`src/rtl/writeback_commit_unit_l2_pkg.sv`:
```
// Shared types for the writeback-commit unit: X->W, completion and commit messages.
// seq_num fields are sized for the widest supported ROB; users keep the low p_seq_num_bits.
package writeback_commit_unit_l2_pkg;

    localparam int unsigned PC_W             = 32;
    localparam int unsigned DATA_W           = 32;
    localparam int unsigned REG_ADDR_W       = 5;
    localparam int unsigned SEQ_NUM_BITS_MAX = 8;

    typedef logic [SEQ_NUM_BITS_MAX-1:0] seq_num_t;

    typedef struct packed {
        logic [PC_W-1:0]       pc;
        seq_num_t              seq_num;
        logic [REG_ADDR_W-1:0] waddr;
        logic [DATA_W-1:0]     wdata;
        logic                  wen;
    } xw_msg_t;

    typedef struct packed {
        seq_num_t              seq_num;
        logic [REG_ADDR_W-1:0] waddr;
        logic [DATA_W-1:0]     wdata;
        logic                  wen;
    } complete_msg_t;

    typedef struct packed {
        logic [PC_W-1:0]       pc;
        seq_num_t              seq_num;
        logic [REG_ADDR_W-1:0] waddr;
        logic [DATA_W-1:0]     wdata;
        logic                  wen;
    } commit_msg_t;

    // ROB payload; the seq_num is implied by the entry index
    typedef struct packed {
        logic [PC_W-1:0]       pc;
        logic [REG_ADDR_W-1:0] waddr;
        logic [DATA_W-1:0]     wdata;
        logic                  wen;
    } rob_entry_t;

endpackage

```
`src/rtl/writeback_commit_unit_l2_if.sv`:
```
// Execute-pipe handshake plus completion/commit notification bundle.
interface writeback_commit_unit_l2_if #(
    parameter int unsigned p_num_pipes    = 1,
    parameter int unsigned p_seq_num_bits = 5
);
    logic [p_num_pipes-1:0]    Ex_val;
    logic [p_num_pipes-1:0]    Ex_rdy;
    logic [31:0]               Ex_pc      [p_num_pipes];
    logic [p_seq_num_bits-1:0] Ex_seq_num [p_num_pipes];
    logic [4:0]                Ex_waddr   [p_num_pipes];
    logic [31:0]               Ex_wdata   [p_num_pipes];
    logic [p_num_pipes-1:0]    Ex_wen;

    logic                      complete_val;
    logic [p_seq_num_bits-1:0] complete_seq_num;
    logic [4:0]                complete_waddr;
    logic [31:0]               complete_wdata;
    logic                      complete_wen;

    logic                      commit_val;
    logic [31:0]               commit_pc;
    logic [p_seq_num_bits-1:0] commit_seq_num;
    logic [4:0]                commit_waddr;
    logic [31:0]               commit_wdata;
    logic                      commit_wen;

    modport master (
        output Ex_val, Ex_pc, Ex_seq_num, Ex_waddr, Ex_wdata, Ex_wen,
        input  Ex_rdy,
        input  complete_val, complete_seq_num, complete_waddr, complete_wdata, complete_wen,
        input  commit_val, commit_pc, commit_seq_num, commit_waddr, commit_wdata, commit_wen
    );

    modport slave (
        input  Ex_val, Ex_pc, Ex_seq_num, Ex_waddr, Ex_wdata, Ex_wen,
        output Ex_rdy,
        output complete_val, complete_seq_num, complete_waddr, complete_wdata, complete_wen,
        output commit_val, commit_pc, commit_seq_num, commit_waddr, commit_wdata, commit_wen
    );
endinterface

```
`src/rtl/writeback_commit_unit_l2_rob.sv`:
```
// wcu_rob: reorder buffer indexed by seq_num with an in-order head pointer.
module wcu_rob
    import writeback_commit_unit_l2_pkg::*;
#(
    parameter int unsigned p_seq_num_bits = 5
) (
    input  logic                              clk,
    input  logic                              rst,
    input  logic                              wr_en,
    input  logic [p_seq_num_bits-1:0]         wr_idx,
    input  rob_entry_t                        wr_entry,
    input  logic                              adv,
    output logic [(1 << p_seq_num_bits)-1:0]  valid,
    output logic [p_seq_num_bits-1:0]         head,
    output logic                              head_valid_c,
    output rob_entry_t                        head_entry_c
);
    localparam int unsigned DEPTH = 1 << p_seq_num_bits;

    rob_entry_t mem [DEPTH];

    // Valid bits and head; the top never writes the slot being retired this cycle
    always_ff @(posedge clk) begin
        if (rst) begin
            valid <= '0;
            head  <= '0;
        end else begin
            if (adv) begin
                valid[head] <= 1'b0;
                head        <= head + p_seq_num_bits'(1);
            end
            if (wr_en) begin
                valid[wr_idx] <= 1'b1;
            end
        end
    end

    always_ff @(posedge clk) begin
        if (wr_en) begin
            mem[wr_idx] <= wr_entry;
        end
    end

    assign head_valid_c = valid[head];
    assign head_entry_c = mem[head];

endmodule

```
`src/rtl/writeback_commit_unit_l2.sv`:
```
// Writeback-commit unit: fixed-priority accept, same-cycle completion, in-order commit.
// Define WCU_COMMIT_BYPASS_EN to commit an accepted head instruction in its accept cycle.
module writeback_commit_unit_l2
    import writeback_commit_unit_l2_pkg::*;
#(
    parameter int unsigned p_num_pipes    = 1,
    parameter int unsigned p_seq_num_bits = 5
) (
    input logic                        clk,
    input logic                        rst,
    writeback_commit_unit_l2_if.slave  bus
);
    localparam int unsigned DEPTH = 1 << p_seq_num_bits;

    logic [p_num_pipes-1:0]    sel_onehot;
    logic                      sel_found;
    xw_msg_t                   sel_msg;
    logic [p_seq_num_bits-1:0] sel_seq;
    logic [p_num_pipes-1:0]    rdy;
    logic                      accept;
    logic                      bypass;
    logic                      wr_en;
    logic                      adv;
    complete_msg_t             cmp_msg;
    commit_msg_t               cmt_msg;

    logic [DEPTH-1:0]          rob_valid;
    logic [p_seq_num_bits-1:0] head;
    logic                      head_valid_c;
    rob_entry_t                head_entry_c;

    // Lowest-index valid pipe wins; descending scan so the last hit is the lowest
    always_comb begin
        sel_found  = 1'b0;
        sel_onehot = '0;
        sel_msg    = '0;
        for (int p = int'(p_num_pipes) - 1; p >= 0; p--) begin
            if (bus.Ex_val[p]) begin
                sel_found     = 1'b1;
                sel_onehot    = '0;
                sel_onehot[p] = 1'b1;
                sel_msg.pc      = bus.Ex_pc[p];
                sel_msg.seq_num = SEQ_NUM_BITS_MAX'(bus.Ex_seq_num[p]);
                sel_msg.waddr   = bus.Ex_waddr[p];
                sel_msg.wdata   = bus.Ex_wdata[p];
                sel_msg.wen     = bus.Ex_wen[p];
            end
        end
    end

    always_comb begin
        sel_seq = p_seq_num_bits'(sel_msg.seq_num);
        accept  = sel_found && !rob_valid[sel_seq] && !rst;
        rdy     = accept ? sel_onehot : '0;
`ifdef WCU_COMMIT_BYPASS_EN
        bypass  = accept && (sel_seq == head) && !head_valid_c;
`else
        bypass  = 1'b0;
`endif
        wr_en   = accept && !bypass;
        adv     = !rst && (head_valid_c || bypass);

        cmp_msg.seq_num = sel_msg.seq_num;
        cmp_msg.waddr   = sel_msg.waddr;
        cmp_msg.wdata   = sel_msg.wdata;
        cmp_msg.wen     = sel_msg.wen;

        if (bypass) begin
            cmt_msg = commit_msg_t'(sel_msg);
        end else begin
            cmt_msg.pc      = head_entry_c.pc;
            cmt_msg.seq_num = SEQ_NUM_BITS_MAX'(head);
            cmt_msg.waddr   = head_entry_c.waddr;
            cmt_msg.wdata   = head_entry_c.wdata;
            cmt_msg.wen     = head_entry_c.wen;
        end
    end

    wcu_rob #(
        .p_seq_num_bits (p_seq_num_bits)
    ) u_rob (
        .clk          (clk),
        .rst          (rst),
        .wr_en        (wr_en),
        .wr_idx       (sel_seq),
        .wr_entry     ('{pc: sel_msg.pc, waddr: sel_msg.waddr, wdata: sel_msg.wdata, wen: sel_msg.wen}),
        .adv          (adv),
        .valid        (rob_valid),
        .head         (head),
        .head_valid_c (head_valid_c),
        .head_entry_c (head_entry_c)
    );

    assign bus.Ex_rdy           = rdy;
    assign bus.complete_val     = accept;
    assign bus.complete_seq_num = p_seq_num_bits'(cmp_msg.seq_num);
    assign bus.complete_waddr   = cmp_msg.waddr;
    assign bus.complete_wdata   = cmp_msg.wdata;
    assign bus.complete_wen     = cmp_msg.wen;
    assign bus.commit_val       = adv;
    assign bus.commit_pc        = cmt_msg.pc;
    assign bus.commit_seq_num   = p_seq_num_bits'(cmt_msg.seq_num);
    assign bus.commit_waddr     = cmt_msg.waddr;
    assign bus.commit_wdata     = cmt_msg.wdata;
    assign bus.commit_wen       = cmt_msg.wen;

    // Upper seq_num bits of the shared structs are zero padding
    logic unused_seq_hi;
    assign unused_seq_hi = ^{sel_msg.seq_num, cmp_msg.seq_num, cmt_msg.seq_num};

    // Line trace: accepted seq_num > committed seq_num; level > 1 adds waddr
    function automatic string trace(input int level);
        string acc;
        string com;
        acc = bus.complete_val ? $sformatf("%0d", bus.complete_seq_num) : "  ";
        com = bus.commit_val   ? $sformatf("%0d", bus.commit_seq_num)   : "  ";
        if (level > 1) begin
            if (bus.complete_val) acc = $sformatf("%s:r%0d", acc, bus.complete_waddr);
            if (bus.commit_val)   com = $sformatf("%s:r%0d", com, bus.commit_waddr);
        end
        return $sformatf("%s > %s", acc, com);
    endfunction

endmodule

```
`src/flat_wrapper.sv`:
```
// flat-port wrapper written by rule: the top's interface ports become plain ports
module writeback_commit_unit_l2_flat import writeback_commit_unit_l2_pkg::*;
#(
    parameter int unsigned p_num_pipes    = 1,
    parameter int unsigned p_seq_num_bits = 5
)
  (clk, rst, bus_Ex_val, bus_Ex_pc, bus_Ex_seq_num, bus_Ex_waddr, bus_Ex_wdata, bus_Ex_wen, bus_Ex_rdy, bus_complete_val, bus_complete_seq_num, bus_complete_waddr, bus_complete_wdata, bus_complete_wen, bus_commit_val, bus_commit_pc, bus_commit_seq_num, bus_commit_waddr, bus_commit_wdata, bus_commit_wen);
  writeback_commit_unit_l2_if #(.p_num_pipes(p_num_pipes), .p_seq_num_bits(p_seq_num_bits)) bus_i ();
  input logic clk;
  input logic rst;
  input wire logic [$bits(bus_i.Ex_val)-1:0] bus_Ex_val;
  input wire logic [$bits(bus_i.Ex_pc)-1:0] bus_Ex_pc;
  input wire logic [$bits(bus_i.Ex_seq_num)-1:0] bus_Ex_seq_num;
  input wire logic [$bits(bus_i.Ex_waddr)-1:0] bus_Ex_waddr;
  input wire logic [$bits(bus_i.Ex_wdata)-1:0] bus_Ex_wdata;
  input wire logic [$bits(bus_i.Ex_wen)-1:0] bus_Ex_wen;
  output wire logic [$bits(bus_i.Ex_rdy)-1:0] bus_Ex_rdy;
  output wire logic [$bits(bus_i.complete_val)-1:0] bus_complete_val;
  output wire logic [$bits(bus_i.complete_seq_num)-1:0] bus_complete_seq_num;
  output wire logic [$bits(bus_i.complete_waddr)-1:0] bus_complete_waddr;
  output wire logic [$bits(bus_i.complete_wdata)-1:0] bus_complete_wdata;
  output wire logic [$bits(bus_i.complete_wen)-1:0] bus_complete_wen;
  output wire logic [$bits(bus_i.commit_val)-1:0] bus_commit_val;
  output wire logic [$bits(bus_i.commit_pc)-1:0] bus_commit_pc;
  output wire logic [$bits(bus_i.commit_seq_num)-1:0] bus_commit_seq_num;
  output wire logic [$bits(bus_i.commit_waddr)-1:0] bus_commit_waddr;
  output wire logic [$bits(bus_i.commit_wdata)-1:0] bus_commit_wdata;
  output wire logic [$bits(bus_i.commit_wen)-1:0] bus_commit_wen;
  assign bus_i.Ex_val = bus_Ex_val;
  assign bus_i.Ex_pc = {>>{bus_Ex_pc}};
  assign bus_i.Ex_seq_num = {>>{bus_Ex_seq_num}};
  assign bus_i.Ex_waddr = {>>{bus_Ex_waddr}};
  assign bus_i.Ex_wdata = {>>{bus_Ex_wdata}};
  assign bus_i.Ex_wen = bus_Ex_wen;
  assign bus_Ex_rdy = bus_i.Ex_rdy;
  assign bus_complete_val = bus_i.complete_val;
  assign bus_complete_seq_num = bus_i.complete_seq_num;
  assign bus_complete_waddr = bus_i.complete_waddr;
  assign bus_complete_wdata = bus_i.complete_wdata;
  assign bus_complete_wen = bus_i.complete_wen;
  assign bus_commit_val = bus_i.commit_val;
  assign bus_commit_pc = bus_i.commit_pc;
  assign bus_commit_seq_num = bus_i.commit_seq_num;
  assign bus_commit_waddr = bus_i.commit_waddr;
  assign bus_commit_wdata = bus_i.commit_wdata;
  assign bus_commit_wen = bus_i.commit_wen;
  writeback_commit_unit_l2 #(.p_num_pipes(p_num_pipes), .p_seq_num_bits(p_seq_num_bits)) u_core (.clk(clk), .rst(rst), .bus(bus_i));
endmodule
```
`config.mk`:
```
export PLATFORM = asap7
export DESIGN_NAME = writeback_commit_unit_l2_flat
export DESIGN_NICKNAME = d
export VERILOG_FILES = /design/src/rtl/writeback_commit_unit_l2_pkg.sv /design/src/rtl/writeback_commit_unit_l2_if.sv /design/src/rtl/writeback_commit_unit_l2_rob.sv /design/src/rtl/writeback_commit_unit_l2.sv /design/src/flat_wrapper.sv
export SDC_FILE = /design/constraint.sdc
export NUM_CORES = 2
export LEC_CHECK = 0
export BUFFER_PORTS_ARGS = -buffer_cell BUFx2_ASAP7_75t_R
export CAP_MARGIN = 10
export CORE_MARGIN = 1.2
export CORE_UTILIZATION = 40
export CORNER = BC
export CTS_CLUSTER_SIZE = 28
export DETAILED_ROUTE_END_ITERATION = 6
export GPL_TIMING_DRIVEN = 1
export HOLD_SLACK_MARGIN = 8.0
export PLACE_DENSITY = 0.58
export SLEW_MARGIN = 20
export SYNTH_ARGS = -nofsm -noshare
export SYNTH_HDL_FRONTEND = slang
export SYNTH_SLANG_ARGS = --single-unit
export TNS_END_PERCENT = 5
```
`constraint.sdc`:
```
# times in ps, capacitances in fF
create_clock -name clk -period 280 [get_ports clk]
set_input_delay 0 -clock clk [delete_from_list [all_inputs] [get_ports clk]]
set_output_delay 0 -clock clk [all_outputs]
set_load 2 [all_outputs]
```
==> summary.md <==
| Metric | Value |
|---|---|
| Top-area cell type share of the netlist area | 0.415 |
| Vias in the first global route | 111,000 |
| Initial core utilization | 0.401 |
| Die Span Y | 65.7 microns |
| Count leader, synth | DFFHQNx1 |
| Grt ovf | 0 |
| Worst Hold Class | in2reg |
| Port buffer count | 198 |
| Post-Synthesis Cells | 12,800 |
| M3 Routed Length | 27,800 microns |
| Placed inst area | 1680 sq um |
| Leakage | 1530 nW |
| Max-slew violations | 0 |
| Hpwl dp | 36,200 microns |
| Peak fanout along the critical path | 15 |
| Top cells by area, synth | DFFHQNx1 41%, AO21x1 8.8%, OA21x2 8.2% |
| Num CTS Buffers | 123 |
| Routed wire per std cell | 3.87 microns |
| CP arrival | 410 ps |
| WP data required | 280 ps |
| Area delta synth->final | 16.9% |
| Core Footprint | 4000 sq um |
| Outcome | finished, violations left |
| Htree depth | 3 |
| WS Path Type | reg2out |
| GP Congestion | 0.605 |
| Fill count | 19,300 |
| Setup crit end kind | output pin |
| Iteration-0 DRC Markers | 2,800 |
| Startpoint Class | flop |
| Number of nets with antenna violations after routing | 0 |
| Register area share after synthesis | 0.415 |
| Async S/R FF share, synth | 0 |
| DR vias | 133,000 |
| Final Cycle Share | 1.46 |
| Setup TNS | -37,234 ps |
| CTS tree | done |
| Mapped cell area | 1610 sq um |
| Fin area | 1880 sq um |
| GRT Total Usage | 0.150 |
| Syn. warnings | 1 |
| Cell variety after synth | 32 |
| Clk slew on worst S/H paths | 16 ps |
| RSZ-0062 raised after global routing | yes |
| Area occupied by multi-input gates | 808 sq um |
| Largest net degree at the start of global routing | 50 |
| Fin. Hold Viols | 0 |
| Measured slew at the worst slew-check pin | 188 ps |
| Share of layout cells above drive strength 1 | 0.369 |
| Maximum clock insertion buffer count | 4 |
| Row cnt | 234 |
| Syn avg cell area | 0.125 sq um |
| Clk sink count | 2,282 |
| FMAX | 2.44 GHz |
| Ant. Diodes | 0 |
| Period minus WS final | 410 ps |
| Synth Flop Type | DFFHQNx1 |
| Reg area | 666 sq um |
| WL M2 | 20,200 microns |
| Final wirelength | 57,400 microns |
| Die W | 65.7 microns |
| Net count after synthesis | 12,900 |
| Yosys top cell by area | DFFHQNx1 |
| # IOs | 199 |
| Nets | 14,100 |
| CTS Root Cell | BUFx16f |
| Residual DRC count | 0 |
| Final setup margin | -130 ps |
| Final core occ | 0.469 |
| Via-to-Cell Ratio | 9.00 |
| Max Cap Viol | 0 |
| First-pass GRT wire length | 77,400 microns |
| Clock skew | 9.38 ps |
| Setup Viol. Count Final | 1,957 |
| Detailed Routing Iterations Pass 1 | 5 |
| Worst VDD drop | 0.00829 V |
| Flops & latches, synth | 2,282 |
| Post-synth top cells | 2,282 x DFFHQNx1, 1,622 x AO21x1, 1,486 x NAND2x1 |
| Relative slew slack | 0.411 |
| Failing checks | negative setup slack |
| Worst skew pair latency | 104 ps |
| Pwr Density | 18,100 nW/um^2 |
| M4 WL | 7790 microns |
| DIE AREA | 4320 sq um |
-- report_power, final --
group	internal (W)	switching, W	total (W)
sequential	0.0146	0.00105	0.0156
clock	0.00752	0.00477	0.0123
combinational	0.00362	0.00248	0.00611
-- through the flow --
step                      hold slack [ps]  setup WS [ps]  power [W]  instances
after CTS                            8.01           -134     0.0339      14700
after global routing                 14.3           -135     0.0346      14800
final                                23.8           -130     0.0340      14800
after detailed placement             34.4          -32.4     0.0216      13500
after global placement               34.1          -33.5     0.0216      13500
after floorplan                      13.6          -6.53     0.0206      12800
-- cells in the final DEF (no fill, tap or decap), drive strengths merged, types with 4 or more instances in the layout --
cell and count:
OA21 1284, NOR3 4, AO221 21, AO21 1622, OAI21 609, AOI21 438
OR2 32, DFFHQN 2282, NOR2 103, OA211 557, AND3 708, NAND2 1487
BUF 2614, OR3 909, CKINVDC 4, INV 801, AND2 607, OR4 12
-- final cells by class --
cell class	count	share of cell area
tap	704	0.0109
sequential	2282	0.355
inverter	780	0.0184
multi-input combinational	8411	0.431
clock buffer	204	0.0373
clock inverter	25	0.00168
timing repair buffer	2410	0.146
-- flip-flops by register name, summed over array words and instances, names as in the netlist, named ones only --
| name | flops |
|---|---|
| u_core.u_rob.mem | 2240 |
| u_core.u_rob.valid | 32 |
| u_core.u_rob.head | 5 |
-- logic make-up after synthesis --
logic type / synth area share
AO/OA/AOI/OAI: 0.289
XOR/XNOR: 0.000300
buffers and inverters: 0.0841
flip-flops: 0.415
AND/OR/NAND/NOR: 0.212
-- metal layers --
| metal | up-vias | part of all wire | track usage |
|---|---|---|---|
| M7 | - | 0 | 0 |
| M1 | 45600 | - | - |
| M3 | 11300 | 0.48 | 0.310 |
| M4 | 956 | 0.14 | 0.0410 |
| M6 | 2 | 0.00021 | 0 |
| M2 | 75500 | 0.35 | 0.350 |
| M5 | 12 | 0.028 | 0.0265 |
-- critical path, cell delays in order, from the launching register on --
cell	delay, ps
DFFHQNx3	59
BUFx12f	21
BUFx6f	16
BUFx12f	15
BUFx6f	32
OA211x2	23
OR3x1	20
OA211x2	25
AO21x1	17
AO21x1	17
BUFx3	15
-- timing repair --
action                                   CTS  global route
hold buffers                             660             1
resized for setup                        606           197
pin swaps                                129           105
setup buffers                            181           108
gates cloned                              86            37
endpoints found under the setup margin  1589          1869
endpoints found under the hold margin   2282             5
-- final timing paths --
kind                            startpoint  depth (start not counted)                        to  slack (ps)
setup reg to reg    u_core.u_rob.valid[29]                         12  u_core.u_rob.mem[26][25]         -39
setup / recovery                      flop                         10      bus_commit_wdata[24]        -130
hold reg to reg   u_core.u_rob.mem[18][62]                          1  u_core.u_rob.mem[18][62]          35
hold / removal            bus_Ex_wdata[28]                         11  u_core.u_rob.mem[22][29]          24
Note: power is estimated with default switching activity, not from simulation.
